`src/rtl/mem_access_stage_if.sv`:
```
// Data-memory request/acknowledge bus between the memory stage and a
// variable-latency data memory. The stage drives the master side.
interface mem_access_stage_if #(
  parameter int ADDR_W = 12
);
  logic              dmem_req;
  logic              dmem_we;
  logic [ADDR_W-1:0] dmem_addr;
  logic [31:0]       dmem_wdata;
  logic [31:0]       dmem_rdata;
  logic              dmem_ack;

  modport master (
    output dmem_req, dmem_we, dmem_addr, dmem_wdata,
    input  dmem_rdata, dmem_ack
  );

  modport slave (
    input  dmem_req, dmem_we, dmem_addr, dmem_wdata,
    output dmem_rdata, dmem_ack
  );
endinterface

```
`src/rtl/mem_access_stage.sv`:
```
// Memory stage between the XM and MW pipeline latches. Decodes LW/SW,
// runs a req/ack handshake with a variable-latency data memory, stalls
// upstream while an access is outstanding and feeds bubbles into MW.
// Optional feature macro: MEM_TIMEOUT_EN adds an ack watchdog that
// completes a hung access after TIMEOUT BUSY cycles with an exception.
module mem_access_stage #(
  parameter int          ADDR_W  = 12,
  parameter logic [4:0]  OP_SW   = 5'b00111,
  parameter logic [4:0]  OP_LW   = 5'b01000,
  parameter int          TIMEOUT = 16
) (
  input  logic        clock,
  input  logic        reset,
  input  logic [31:0] in_ALU_out,
  input  logic [31:0] in_B,
  input  logic [31:0] in_IR,
  input  logic        in_exception,
  output logic        stall,
  output logic [31:0] out_ALU_out,
  output logic [31:0] out_D,
  output logic [31:0] out_IR,
  output logic        out_exception,
  mem_access_stage_if.master bus
);

  typedef enum logic [1:0] {IDLE, BUSY, DONE} state_t;

  state_t      state_q;
  state_t      state_d;
  logic [31:0] rd_q;
  logic        is_ld;
  logic        is_st;
  logic        is_ls;
  logic        addr_ok;
  logic        mem_op;
  logic        req;
  logic        expire;
  logic        to_q;

  assign is_ld   = (in_IR[31:27] == OP_LW);
  assign is_st   = (in_IR[31:27] == OP_SW);
  assign is_ls   = is_ld | is_st;
  assign addr_ok = (in_ALU_out[31:ADDR_W] == '0);
  assign mem_op  = is_ls & ~in_exception & addr_ok;

  // Address and store data come straight from XM, which is frozen while busy.
  assign bus.dmem_req   = req;
  assign bus.dmem_we    = req & is_st;
  assign bus.dmem_addr  = in_ALU_out[ADDR_W-1:0];
  assign bus.dmem_wdata = in_B;

`ifdef MEM_TIMEOUT_EN
  localparam int CNT_W = $clog2(TIMEOUT + 1);
  logic [CNT_W-1:0] cnt_q;

  assign expire = (state_q == BUSY) && !bus.dmem_ack &&
                  (cnt_q == CNT_W'(TIMEOUT - 1));

  // Watchdog: counts unacknowledged BUSY cycles; to_q flags the DONE cycle.
  always_ff @(posedge clock) begin
    if (reset) begin
      cnt_q <= '0;
      to_q  <= 1'b0;
    end else begin
      if ((state_q == BUSY) && !bus.dmem_ack && !expire) cnt_q <= cnt_q + 1'b1;
      else                                               cnt_q <= '0;
      to_q <= expire;
    end
  end
`else
  assign expire = 1'b0;
  assign to_q   = 1'b0;
`endif

  // State register.
  always_ff @(posedge clock) begin
    if (reset) state_q <= IDLE;
    else       state_q <= state_d;
  end

  // Load data latch: captured on ack; stores and timeouts deliver zero.
  always_ff @(posedge clock) begin
    if (reset) begin
      rd_q <= '0;
    end else if (state_q == BUSY) begin
      if (bus.dmem_ack) rd_q <= is_st ? 32'd0 : bus.dmem_rdata;
      else if (expire)  rd_q <= '0;
    end
  end

  // Next state, handshake and MW-facing outputs.
  always_comb begin
    state_d       = state_q;
    req           = 1'b0;
    stall         = 1'b0;
    out_IR        = in_IR;
    out_ALU_out   = in_ALU_out;
    out_D         = '0;
    out_exception = in_exception | (is_ls & ~addr_ok);
    case (state_q)
      IDLE: begin
        if (mem_op) begin
          req           = 1'b1;
          stall         = 1'b1;
          out_IR        = '0;
          out_ALU_out   = '0;
          out_exception = 1'b0;
          state_d       = BUSY;
        end
      end
      BUSY: begin
        req           = 1'b1;
        stall         = 1'b1;
        out_IR        = '0;
        out_ALU_out   = '0;
        out_exception = 1'b0;
        if (bus.dmem_ack || expire) state_d = DONE;
      end
      DONE: begin
        out_D         = rd_q;
        out_exception = to_q;
        state_d       = IDLE;
      end
      default: state_d = IDLE;
    endcase
  end

endmodule
```
`src/flat_wrapper.sv`:
```
// flat-port wrapper written by rule: the top's interface ports become plain ports
module mem_access_stage_flat 
#(
  parameter int          ADDR_W  = 12,
  parameter logic [4:0]  OP_SW   = 5'b00111,
  parameter logic [4:0]  OP_LW   = 5'b01000,
  parameter int          TIMEOUT = 16
)
  (clock, reset, in_ALU_out, in_B, in_IR, in_exception, stall, out_ALU_out, out_D, out_IR, out_exception, bus_dmem_req, bus_dmem_we, bus_dmem_addr, bus_dmem_wdata, bus_dmem_rdata, bus_dmem_ack);
  mem_access_stage_if #(.ADDR_W(ADDR_W)) bus_i ();
  input  logic clock;
  input  logic reset;
  input  logic [31:0] in_ALU_out;
  input  logic [31:0] in_B;
  input  logic [31:0] in_IR;
  input  logic in_exception;
  output logic stall;
  output logic [31:0] out_ALU_out;
  output logic [31:0] out_D;
  output logic [31:0] out_IR;
  output logic out_exception;
  output wire logic [$bits(bus_i.dmem_req)-1:0] bus_dmem_req;
  output wire logic [$bits(bus_i.dmem_we)-1:0] bus_dmem_we;
  output wire logic [$bits(bus_i.dmem_addr)-1:0] bus_dmem_addr;
  output wire logic [$bits(bus_i.dmem_wdata)-1:0] bus_dmem_wdata;
  input wire logic [$bits(bus_i.dmem_rdata)-1:0] bus_dmem_rdata;
  input wire logic [$bits(bus_i.dmem_ack)-1:0] bus_dmem_ack;
  assign bus_dmem_req = bus_i.dmem_req;
  assign bus_dmem_we = bus_i.dmem_we;
  assign bus_dmem_addr = bus_i.dmem_addr;
  assign bus_dmem_wdata = bus_i.dmem_wdata;
  assign bus_i.dmem_rdata = bus_dmem_rdata;
  assign bus_i.dmem_ack = bus_dmem_ack;
  mem_access_stage #(.ADDR_W(ADDR_W), .OP_SW(OP_SW), .OP_LW(OP_LW), .TIMEOUT(TIMEOUT)) u_core (.clock(clock), .reset(reset), .in_ALU_out(in_ALU_out), .in_B(in_B), .in_IR(in_IR), .in_exception(in_exception), .stall(stall), .out_ALU_out(out_ALU_out), .out_D(out_D), .out_IR(out_IR), .out_exception(out_exception), .bus(bus_i));
endmodule
```
`config.mk`:
```
export PLATFORM = asap7
export DESIGN_NAME = mem_access_stage_flat
export DESIGN_NICKNAME = d
export VERILOG_FILES = /design/src/rtl/mem_access_stage_if.sv /design/src/rtl/mem_access_stage.sv /design/src/flat_wrapper.sv
export SDC_FILE = /design/constraint.sdc
export NUM_CORES = 1
export LEC_CHECK = 0
export ABC_CLOCK_PERIOD_IN_PS = 410
export BUFFER_PORTS_ARGS = -buffer_cell BUFx2_ASAP7_75t_R
export CAP_MARGIN = 20
export CORE_MARGIN = 1
export CORE_UTILIZATION = 35
export CORNER = WC
export CTS_BUF_LIST = BUFx8_ASAP7_75t_R
export DETAILED_ROUTE_END_ITERATION = 6
export PLACE_DENSITY_LB_ADDON = 0.25
export SLEW_MARGIN = 20
export SYNTH_ARGS = -nofsm -noshare
export SYNTH_HDL_FRONTEND = slang
export SYNTH_SLANG_ARGS = --single-unit
```
`constraint.sdc`:
```
# times in ps, capacitances in fF
create_clock -name clock -period 410 [get_ports clock]
set_clock_uncertainty 5 [all_clocks]
set_input_delay 20.5 -clock clock [delete_from_list [all_inputs] [get_ports clock]]
set_output_delay 20.5 -clock clock [all_outputs]
set_load 0.5 [all_outputs]
```
# After elaboration in Yosys (flattened, before gate mapping)
# Cells that the tools add are included.
# totals
output_inout_bits	144
regBits	34
inputBits	132
# op_classes
bitwise	8
n_reduce_logical	5
mux	14
eq_ne	6
# ops
operator	n
32-bit two-way mux	5
32-bit one-hot mux with 2 select lines	2
20-bit logical NOT	1
5-bit by 3-bit == test with 1-bit output (second input constant)	1
5-bit by 4-bit == test with 1-bit output (second input constant)	1
1-bit bitwise AND	4
2-bit two-way mux	2
1-bit one-hot mux with 2 select lines	2
2-bit one-hot mux with 2 select lines	1
2-bit AND reduction	2
2-bit by 1-bit == test with 1-bit output (second input constant)	1
2-bit == test (second input constant)	1
2-bit logical NOT	1
1-bit two-way mux	2
2-bit by 1-bit inequality test with 1-bit output (second input constant)	1
2-bit inequality test (second input constant)	1
1-bit NOT	2
1-bit bitwise OR	2
2-bit OR reduction	1

# Depth between registers and ports, before layout
# Gate-level depths: netlist of run 1.
# depth
ltp_word	7
depth_mapped	7

# Worst setup path before layout of run 1
# No wires, ideal clock.
# synth_timing
path_type	in2out
start	input in_ALU_out[31]
end	output out_ALU_out[14]
stages	7
setup_slack_ps	45.8
path_buffers	2
arrival_time_ps	338.7
cell_sequence	OR4x1 > OR5x1 > OR3x1 > OA31x2 > BUFx12f > BUFx12f > AND2x4
# synth_between
elab_chain_len	4
# synth_rtl
element	line	rtl
from (decl)	flat_wrapper.sv:13	input logic [31:0] in_ALU_out;
20-bit logical NOT	mem_access_stage.sv:43	assign addr_ok = (in_ALU_out[31:ADDR_W] == '0);
1-bit bitwise AND	mem_access_stage.sv:44	assign mem_op = is_ls & ~in_exception & addr_ok;
32-bit two-way mux	mem_access_stage.sv:102	if (mem_op) begin
32-bit one-hot mux with 2 select lines	mem_access_stage.sv:100	case (state_q)
to (decl)	flat_wrapper.sv:18	output logic [31:0] out_ALU_out;
# No other way between the ends.

# Worst setup path in the final report of run 1
# layout_timing
start	input in_ALU_out[17]
end	output out_ALU_out[31]
# The elaborated chain is that of the path after synthesis.

==> results of run 1 <==
==> worst max-delay path by stage <==
stage | slack (ps) | cells past startpoint | to | start
6_report | -10 | 8 | out_ALU_out[31] | in_ALU_out[17]
3_5_place_dp | -18 | 8 | out_IR[26] | in_ALU_out[31]
4_1_cts | -10 | 8 | out_IR[26] | in_ALU_out[31]
2_1_floorplan | 46 | 7 | out_ALU_out[14] | in_ALU_out[31]
5_1_grt | -21 | 8 | out_IR[29] | in_ALU_out[25]
3_3_place_gp | -14 | 8 | out_ALU_out[31] | in_ALU_out[31]
==> area by class of cell <==
class	count	area [sq um]
Fill cell	561	50.1
Multi-Input combinational cell	213	21.8
Timing Repair Buffer	231	20.9
Sequential cell	34	9.91
Tap cell	76	2.22
Clock buffer	6	1.05
Inverter	8	0.379
==> placed cells by master, fill, tap and decap left out, types with 2 or more instances in the layout <==
cell                  instances
BUFx3_ASAP7_75t_R             5
DFFHQNx1_ASAP7_75t_R         34
AO21x1_ASAP7_75t_R            2
AND3x1_ASAP7_75t_R           34
OR5x1_ASAP7_75t_R             2
INVx1_ASAP7_75t_R             6
INVx2_ASAP7_75t_R             2
OA21x2_ASAP7_75t_R           32
OR2x2_ASAP7_75t_R             2
NOR2x1_ASAP7_75t_R           65
OR4x1_ASAP7_75t_R             5
BUFx6f_ASAP7_75t_R           41
AND2x4_ASAP7_75t_R           40
BUFx12f_ASAP7_75t_R           5
BUFx8_ASAP7_75t_R             6
NAND2x1_ASAP7_75t_R           2
AND2x2_ASAP7_75t_R           25
BUFx2_ASAP7_75t_R           178
==> cell usage after synthesis <==
cell type,count,area [sq um]
NOR2x1_ASAP7_75t_R,65,5.69
BUFx2_ASAP7_75t_R,62,4.52
AND2x4_ASAP7_75t_R,40,5.83
AND3x1_ASAP7_75t_R,34,2.97
DFFHQNx1_ASAP7_75t_R,34,9.91
OA21x2_ASAP7_75t_R,32,3.27
AND2x2_ASAP7_75t_R,25,2.19
INVx1_ASAP7_75t_R,8,0.350
BUFx12f_ASAP7_75t_R,5,1.31
OR4x1_ASAP7_75t_R,5,0.510
AO21x1_ASAP7_75t_R,2,0.175
NAND2x1_ASAP7_75t_R,2,0.175
OR2x2_ASAP7_75t_R,2,0.175
OR5x1_ASAP7_75t_R,2,0.233
AOI211x1_ASAP7_75t_R,1,0.175
AOI21x1_ASAP7_75t_R,1,0.117
BUFx3_ASAP7_75t_R,1,0.0875
OA31x2_ASAP7_75t_R,1,0.219
OR3x1_ASAP7_75t_R,1,0.0875
==> sequential cells by signal, summed over array words and instances (netlist names) <==
signal	count
u_core.rd_q	32
u_core.state_q	2
==> stage by stage <==
stage | cell area [sq um] | utilization, % | setup slack (ps) | cells
floorplan | 38.0 | - | 45.8 | 323
global placement | 51.3 | 48.2 | -13.8 | 558
detailed placement | 51.3 | 48.2 | -17.6 | 558
CTS | 54.7 | 51.5 | -9.99 | 568
global route | 56.3 | 52.9 | -21.1 | 568
finish | 56.3 | 52.9 | -10.4 | 568
==> layer usage <==
layer,vias up,share of wire [%],global-route usage [%]
M7,-,0,0
M6,0,0.18,0.330
M5,12,8.1,3.10
M4,135,16,4.50
M3,266,43,15.5
M2,1568,33,16.6
M1,1320,-,-
==> cell families after synthesis <==
group           after synthesis  synth area share (%)
flops                        34                  26.1
compound gates               37                  10.4
buf+inv                      76                  16.5
simple gates                176                  47.0
==> where the power goes <==
part           internal [W]  total (W)     switching [W]
sequential        0.0000775  0.0000776  0.00000000000232
combinational     0.0000362  0.0000509         0.0000140
clock             0.0000388  0.0000644         0.0000256
total              0.000152   0.000193         0.0000396
==> timing repair <==
item | 4_1_cts | 5_1_grt
endpoints found under the hold margin | 1 | 0
gates resized for setup | 61 | 35
gates cloned | 0 | 0
hold buffers | 4 | 0
endpoints found under the setup margin | 66 | 66
pin swaps | 2 | 1
==> tightest hold or removal path, cell delays in order <==
cell and delay, ps:
BUFx2_ASAP7_75t_R 23, AND3x1_ASAP7_75t_R 20, OA21x2_ASAP7_75t_R 34
==> metrics, run 1 <==
share of synthesized area occupied by flip-flops and latches=26.1%; run status=finished with violations; Data arrival, critical path=395 ps; top-level I/O count=~280; kind of end point of the critical path=output pin; total standard cell area after synthesis=around 38 sq um; post-detailed-placement half-perimeter wirelength=886 um; # diodes=0; path category of the worst min-delay check=input pin to flop; syn_nets=455; Vert. Die Dim=between 10 and 15 um; number of global-route vias before repair=about 3200; startpoint of the tightest hold check path=bus_dmem_rdata[6]; startpoint class of the critical path=input pin; first-pass GRT wire length=1620 um; Layout Area Growth over Synthesis=48.2%; register-to-register path setup slack=69 ps; ratio of final minimum period to clock period=103%; maximum net fanout on the critical path=22; CTS buffer count=5; power per unit of standard cell area=3430 mW/mm^2; worst r2r src=u_core.state_q[0]; gate family responsible for the most delay along the worst path=simple AND/OR/NAND/NOR gates; Post-Synthesis Mean Instance Area=0.118 sq um; number of clock sinks=34; buffers added on ports=approximately 210; Critical Path Max Stage Delay=roughly 76 ps; core area=around 110 sq um; setup violators final=50; clock tree from TritonCTS=built; Final Max Slew Viols=0; Hold Crit Endpoint=u_core.rd_q[6]; die boundary width=between 10 and 15 um; Wirelength per Cell=2.00 um; number of remaining DRC errors=0; via count=~3300; Worst Reg-to-Reg Cells=5; Rows=38; yosys warns=1; number of nets with antenna violations after detailed routing=0; fin crit period=420 ps; maximum operating frequency=2380 MHz; worst vdd rail ir drop=1.88 mV; critical path cell sequence=BUFx12f -> OR4x1 -> OR5x1 -> OR3x1 -> OA31x2 -> BUFx12f -> AND2x2 -> BUFx2; die footprint=154 sq um; H-tree Lvls=2; Crit path buffers/inverters=3; most frequent cell on the critical path=BUFx12f_ASAP7_75t_R; M3 routed wirelength=484 um; RSZ-0062 raised after global routing=true; failing checks=setup timing; Slowest cell on crit path=OR5x1_ASAP7_75t_R; synth unique cells=19; number of setup buffers added after CTS=0; type of the worst setup path=input pin to output pin; root buffer cell=BUFx8_ASAP7_75t_R; final wirelength=1140 um; number of synthesized register bits=34; total number of nets in the final design=625; effective utilization at floorplan=between 30% and 40%; via-per-instance ratio=5.81; number of hold violations in the final report=0; total M4 wirelength after detailed routing=183 um; least setup slack across all paths after layout=-10.4 ps; aggregate negative setup slack=-266 ps; clock network latency to the later pin of the worst-skew pair=around 65 ps; M2 wire length=between 300 and 400 um; clk slew on worst S/H paths=22 ps; overflow left after global routing=0; clk buf depth=2; Worst EP required=385 ps; Hold Path Cell Cnt=3; number of search-and-repair iterations in the first detailed-routing pass=3; share of cells above drive strength 1=68.9%; drt first-iter violations=35; instance count of the mapped netlist=323; max_cap viols=0; endpoint of the lowest-slack register-to-register path=u_core.rd_q[0]; Max-Slew Margin vs Limit=44.0%; slew at the pin with the worst max-slew slack=179 ps; Total GRT Usage=8.11%; Static Leakage=about 850 nW; global placer's final weighted congestion=0.516; largest net degree at the start of global routing=36; worst hold slack=5.92 ps; total power=0.000193 W
Note: power is estimated with default switching activity, not from simulation.
==> inputs of run 2 (changes only) <==
Settings changed: ABC_AREA from default to 1, ABC_CLOCK_PERIOD_IN_PS 410 to 365.
Clock period 410 ps to 365 ps, I/O delays scaled along.
==> run 2 against run 1 <==
Effect of this change: the flow still finishes with violations (setup timing); non-clock buffer count increased by 45; combinational power grew 25%; utilization grew 0.36 points; die area is 14% higher; critical path type is now flop to output pin.
==> metrics, run 2 <==
xor-xnor portion of the synthesized cell area=0%; H-tree Lvls=2; fraction of synthesis flops using an asynchronous set or reset pin=0%; setup violators final=98; failing checks=setup timing; Layout Area Growth over Synthesis=49.0%; least setup slack across all paths after layout=-39.3 ps; number of nets with antenna violations after detailed routing=0; top-level I/O count=276; # diodes=0; die boundary width=between 10 and 15 um; register containing the most flip-flops in the final layout=u_core.rd_q; clock tree from TritonCTS=built; kind of end point of the critical path=output pin; clk buf depth=2; Largest regs=u_core.rd_q (32), u_core.state_q (2); buffers added on ports=211; number of global-route vias before repair=3829; Static Leakage=936 nW; synth unique cells=18; Final Max Slew Viols=0; Hold Crit Endpoint=u_core.rd_q[22]; Data arrival, critical path=approximately 380 ps; number of hold violations in the final report=0; root buffer cell=BUFx8_ASAP7_75t_R; number of clock sinks=34; dominant cells by area after synthesis=DFFHQNx1_ASAP7_75t_R, NOR2x2_ASAP7_75t_R, NOR2x1_ASAP7_75t_R; effective utilization at floorplan=between 30 and 40%; CTS buffer count=5; register-to-register path setup slack=-4 ps; ratio of final minimum period to clock period=111%; adder and majority gate portion of the synthesized area=0%; aggregate negative setup slack=-2506 ps; endpoint of the lowest-slack register-to-register path=u_core.rd_q[28]; syn_nets=540; instance count of the mapped netlist=408; area fraction in compound gates after synthesis=between 10% and 20%; worst setup timing slack at the placement stage=15.3 ps; final design utilization=53.3%; Wirelength per Cell=1.70 um; core area=124 sq um; Hold Path Cell Cnt=4; area used by multi-input combinational logic=25.7 sq um; post-synthesis simple-gate area fraction=40.0%; top library cells by usage in the layout, fill and taps aside=BUFx2_ASAP7_75t_R, INVx1_ASAP7_75t_R, NOR2x2_ASAP7_75t_R, NOR2x1_ASAP7_75t_R, BUFx3_ASAP7_75t_R; Rows=41; type of the worst setup path=flop to output pin; share of cells above drive strength 1=57.2%; M3 routed wirelength=495 um; share of synthesized area occupied by flip-flops and latches=22.4%; total M4 wirelength after detailed routing=between 150 and 200 um; cell taking the most area after synthesis=DFFHQNx1_ASAP7_75t_R; final wirelength=1200 um; worst vdd rail ir drop=1.95 mV; fin crit period=404 ps; largest net degree at the start of global routing=35; Worst EP required=between 300 and 400 ps; first-pass GRT wire length=1860 um; main combinational cell family by area after synthesis=simple AND/OR/NAND/NOR gates; clk slew on worst S/H paths=between 20 and 25 ps; startpoint class of the critical path=flop; yosys warns=1; Total GRT Usage=under 10%; power per unit of standard cell area=around 3300 mW/mm^2; number of synthesized register bits=34; number of search-and-repair iterations in the first detailed-routing pass=2; drt first-iter violations=31; total number of nets in the final design=756; Max-Slew Margin vs Limit=42.1%; commonest cells in the netlist=INVx1_ASAP7_75t_R, NOR2x1_ASAP7_75t_R, BUFx2_ASAP7_75t_R; run status=finished with violations; Largest register FFs=32; slew at the pin with the worst max-slew slack=approximately 190 ps; number of remaining DRC errors=0; M2 wire length=464 um; most common library cell in the layout ignoring fill and taps=BUFx2_ASAP7_75t_R; worst r2r src=u_core.state_q[1]; overflow left after global routing=0; clock network latency to the later pin of the worst-skew pair=around 65 ps; Vert. Die Dim=13.2 um; via-per-instance ratio=approximately 5.5; leading register cell type out of synthesis=DFFHQNx1_ASAP7_75t_R; total standard cell area after synthesis=about 44 sq um; via count=3881; maximum net fanout on the critical path=7; global placer's final weighted congestion=between 0.5 and 0.6; register cell area after layout=9.91 sq um; max_cap viols=0; post-detailed-placement half-perimeter wirelength=932 um; top-area cell type share of the netlist area=22.4%; most common cell in the netlist=INVx1_ASAP7_75t_R; path category of the worst min-delay check=input pin to flop; RSZ-0062 raised after global routing=true; Worst Reg-to-Reg Cells=6; startpoint of the tightest hold check path=bus_dmem_rdata[22]; Post-Synthesis Mean Instance Area=0.108 sq um; die footprint=roughly 180 sq um; Layout fillers=642; maximum operating frequency=2470 MHz
[run 2: worst max-delay path: stages (launching register included)]
cell	delay [ps]
DFFHQNx1_ASAP7_75t_R	86
INVx2_ASAP7_75t_R	23
NOR2x2_ASAP7_75t_R	20
OAI21x1_ASAP7_75t_R	20
OAI21x1_ASAP7_75t_R	33
BUFx6f_ASAP7_75t_R	46
BUFx12f_ASAP7_75t_R	37
NOR2x1_ASAP7_75t_R	15
BUFx2_ASAP7_75t_R	29
[run 2: per-stage QoR]
| stage | std cells | area (sq um) | hold slack, ps | total power (W) |
|---|---|---|---|---|
| 3_5_place_dp | 651 | 58.0 | 31.5 | 0.000145 |
| 3_3_place_gp | 651 | 58.0 | 31.5 | 0.000145 |
| 5_1_grt | 706 | 65.9 | 7.40 | 0.000226 |
| 6_report | 706 | 65.9 | 7.96 | 0.000218 |
| 4_1_cts | 698 | 64.5 | 7.48 | 0.000219 |
| 2_1_floorplan | 408 | 44.3 | 26.4 | 0.000121 |
[run 2: final cells by class]
type / count / area share (%)
Multi-Input combinational cell: 234 / 39.0
Timing Repair Buffer: 276 / 35.7
Sequential cell: 34 / 15.0
Inverter: 73 / 5.11
Tap cell: 82 / 3.63
Clock buffer: 5 / 1.33
Clock inverter: 2 / 0.177
[run 2: timing repair]
action	4_1_cts	5_1_grt
gates cloned	3	3
hold endpoints to repair	33	0
gates resized for setup	84	23
endpoints found under the setup margin	66	125
hold buffers	33	0
pin swaps	4	3
setup buffers	4	5
[run 2: worst max path at each step]
| stage | start | to | depth (start not counted) |
|---|---|---|---|
| after floorplan | u_core.state_q[0] | u_core.rd_q[0] | 7 |
| after global placement | u_core.state_q[1] | u_core.rd_q[15] | 6 |
| after detailed placement | u_core.state_q[1] | u_core.rd_q[25] | 6 |
| after CTS | u_core.state_q[1] | out_IR[14] | 8 |
| after global routing | u_core.state_q[1] | out_ALU_out[6] | 8 |
| final | u_core.state_q[1] | out_ALU_out[7] | 8 |
[run 2: metal layers]
layer  GRT usage (%)  share of wire (%)  vias up
M1                 -                  -     1587
M2              18.1                 39     1856
M3              14.4                 41      295
M4              3.71                 13      125
M5              3.19                7.0       18
M6             0.282              0.083        0
M7                 0                  0        -
[run 2: kinds of logic after synthesis]
family                 count (synthesis)
flip-flops                            34
buffers and inverters                140
AO/OA/AOI/OAI                         71
AND/OR/NAND/NOR                      163
[run 2: report_power, final]
part / switching [W] / leakage [nW] / internal, W / total, W
Sequential: 0.00000000000250 / 85.0 / 0.0000870 / 0.0000871
Combinational: 0.0000256 / 833 / 0.0000373 / 0.0000637
Clock: 0.0000296 / 17.9 / 0.0000375 / 0.0000671
==> inputs of run 3 (changes only) <==
Settings changed: ABC_AREA 1 to default, CORE_MARGIN 1 to default.
==> run 3 against run 2 <==
Effect of this change: clock power is 8.3% higher; worst hold slack worse by 6.2 ps; the run still ends with setup timing unresolved; die area is 12% lower; critical path type is now input pin to output pin; routed wire length is 0.33% higher.
==> metrics, run 3 (same netlist as run 1, synthesis figures left out) <==
run status=finished with violations; failing checks=setup timing; startpoint of the tightest hold check path=bus_dmem_rdata[23]; overflow left after global routing=0; type of the worst setup path=input pin to output pin; Worst EP required=about 340 ps; number of search-and-repair iterations in the first detailed-routing pass=2; # diodes=0; maximum operating frequency=2310 MHz; number of remaining DRC errors=0; total number of nets in the final design=roughly 650; H-tree Lvls=2; Max-Slew Margin vs Limit=42.5%; path category of the worst min-delay check=input pin to flop; worst r2r src=u_core.state_q[0]; Final Max Slew Viols=0; via count=3444; largest net degree at the start of global routing=38; root buffer cell=BUFx8_ASAP7_75t_R; final design utilization=55.5%; number of nets with antenna violations after detailed routing=0; setup violators final=100; effective utilization at floorplan=35.7%; top library cells by usage in the layout, fill and taps aside=BUFx2_ASAP7_75t_R, NOR2x1_ASAP7_75t_R, BUFx6f_ASAP7_75t_R, AND2x4_ASAP7_75t_R; Vert. Die Dim=12.4 um; number of clock sinks=34; most common library cell in the layout ignoring fill and taps=BUFx2_ASAP7_75t_R; Layout Area Growth over Synthesis=55.4%; total power=between 0.0002 and 0.00025 W; Data arrival, critical path=a little over 400 ps; first-pass GRT wire length=around 1600 um; register containing the most flip-flops in the final layout=u_core.rd_q; die footprint=154 sq um; global placer's final weighted congestion=0.519; power per unit of standard cell area=3660 mW/mm^2; post-detailed-placement half-perimeter wirelength=881 um; top-level I/O count=~280; die boundary width=~12 um; maximum net fanout on the critical path=9; Largest register FFs=32; final wirelength=1210 um; final instance count without filler cells=594; startpoint class of the critical path=input pin; Total GRT Usage=7.88%; Rows=38; kind of end point of the critical path=output pin; slew at the pin with the worst max-slew slack=184 ps; clk slew on worst S/H paths=24 ps; clock network latency to the later pin of the worst-skew pair=between 60 and 70 ps; critical path startpoint=in_ALU_out[26]; clk buf depth=2; share of cells above drive strength 1=70.8%; Largest regs=u_core.rd_q (32), u_core.state_q (2); core area=~110 sq um; worst vdd rail ir drop=2.08 mV; fin crit period=approximately 430 ps; CTS buffer count=5; via-per-instance ratio=5.80; clock tree from TritonCTS=built; number of global-route vias before repair=3254; least setup slack across all paths after layout=-67.7 ps; number of hold violations in the final report=0; drt first-iter violations=20; max_cap viols=0; Static Leakage=about 930 nW; worst hold slack=1.73 ps; instance count after placement with tap cells included=565; ratio of final minimum period to clock period=119%; Wirelength per Cell=around 2 um; RSZ-0062 raised after global routing=true; buffers added on ports=211
==> run 3: changes by cell type in the layout (fill, tap and decap cells not counted), moves of 20 or more <==
cell	before	now
INVx1_ASAP7_75t_R	66	4
NOR2x2_ASAP7_75t_R	61	0
AND2x4_ASAP7_75t_R	0	44
NAND2x1_ASAP7_75t_R	41	2
BUFx3_ASAP7_75t_R	48	10
AOI21x1_ASAP7_75t_R	36	1
AND3x1_ASAP7_75t_R	0	34
BUFx6f_ASAP7_75t_R	13	45
OA21x2_ASAP7_75t_R	0	32
AO21x1_ASAP7_75t_R	33	2
AND2x2_ASAP7_75t_R	1	21
==> run 3: final timing paths <==
kind,endpoint,slack (ps),cells after the start
worst max register to register,u_core.rd_q[8],0.9,6
worst min-delay path,u_core.rd_q[23],2,3
worst max-delay path,out_ALU_out[8],-68,9
worst min register to register,u_core.rd_q[3],114,2
==> run 3: through the flow <==
step / worst slack, ps / TNS, ps / area (sq um)
2_1_floorplan: 5.32 / 0 / 38.0
3_3_place_gp: -54.4 / -3294 / 51.9
3_5_place_dp: -57.9 / -3494 / 51.9
4_1_cts: -58.5 / -3517 / 53.3
5_1_grt: -75.4 / -5591 / 59.0
6_report: -67.7 / -4472 / 59.0
==> run 3: critical path: stages <==
cell,delay [ps]
BUFx4f_ASAP7_75t_R,22
OR4x1_ASAP7_75t_R,59
OR5x1_ASAP7_75t_R,71
OR3x1_ASAP7_75t_R,52
OA31x2_ASAP7_75t_R,48
BUFx6f_ASAP7_75t_R,43
BUFx12f_ASAP7_75t_R,34
AND2x2_ASAP7_75t_R,31
BUFx2_ASAP7_75t_R,30
==> run 3: metal layers <==
| metal | wire, um | vias up | GRT usage, % |
|---|---|---|---|
| M1 | - | 1370 | - |
| M2 | 402 | 1668 | 16.6 |
| M3 | 509 | 256 | 14.2 |
| M4 | 184 | 138 | 4.58 |
| M5 | 104 | 12 | 3.38 |
| M6 | 2 | 0 | 0.330 |
| M7 | 0 | - | 0 |
==> run 3: cell type report <==
type	instances	area, sq um
multi-input cells	213	22.0
fillers	545	47.3
flip-flops and latches	34	9.91
clock inverters	3	0.248
well taps	76	2.22
repair buffers	255	23.3
clock buffers	5	0.875
inverters	8	0.408
==> run 3: repair_timing <==
| action | 4_1_cts | 5_1_grt |
|---|---|---|
| hold endpoints to repair | 1 | 0 |
| setup buffers | 0 | 9 |
| pin swaps | 0 | 6 |
| resized for setup | 3 | 121 |
| cloned | 0 | 8 |
| endpoints found under the setup margin | 99 | 99 |
| hold buffers | 4 | 0 |
==> run 3: power breakdown <==
part | internal (W) | leakage, nW | switching [W]
logic | 0.0000400 | 826 | 0.0000158
clock network | 0.0000396 | 20.4 | 0.0000331
registers | 0.0000869 | 85.0 | 0.00000000000263
total | 0.000166 | 931 | 0.0000490
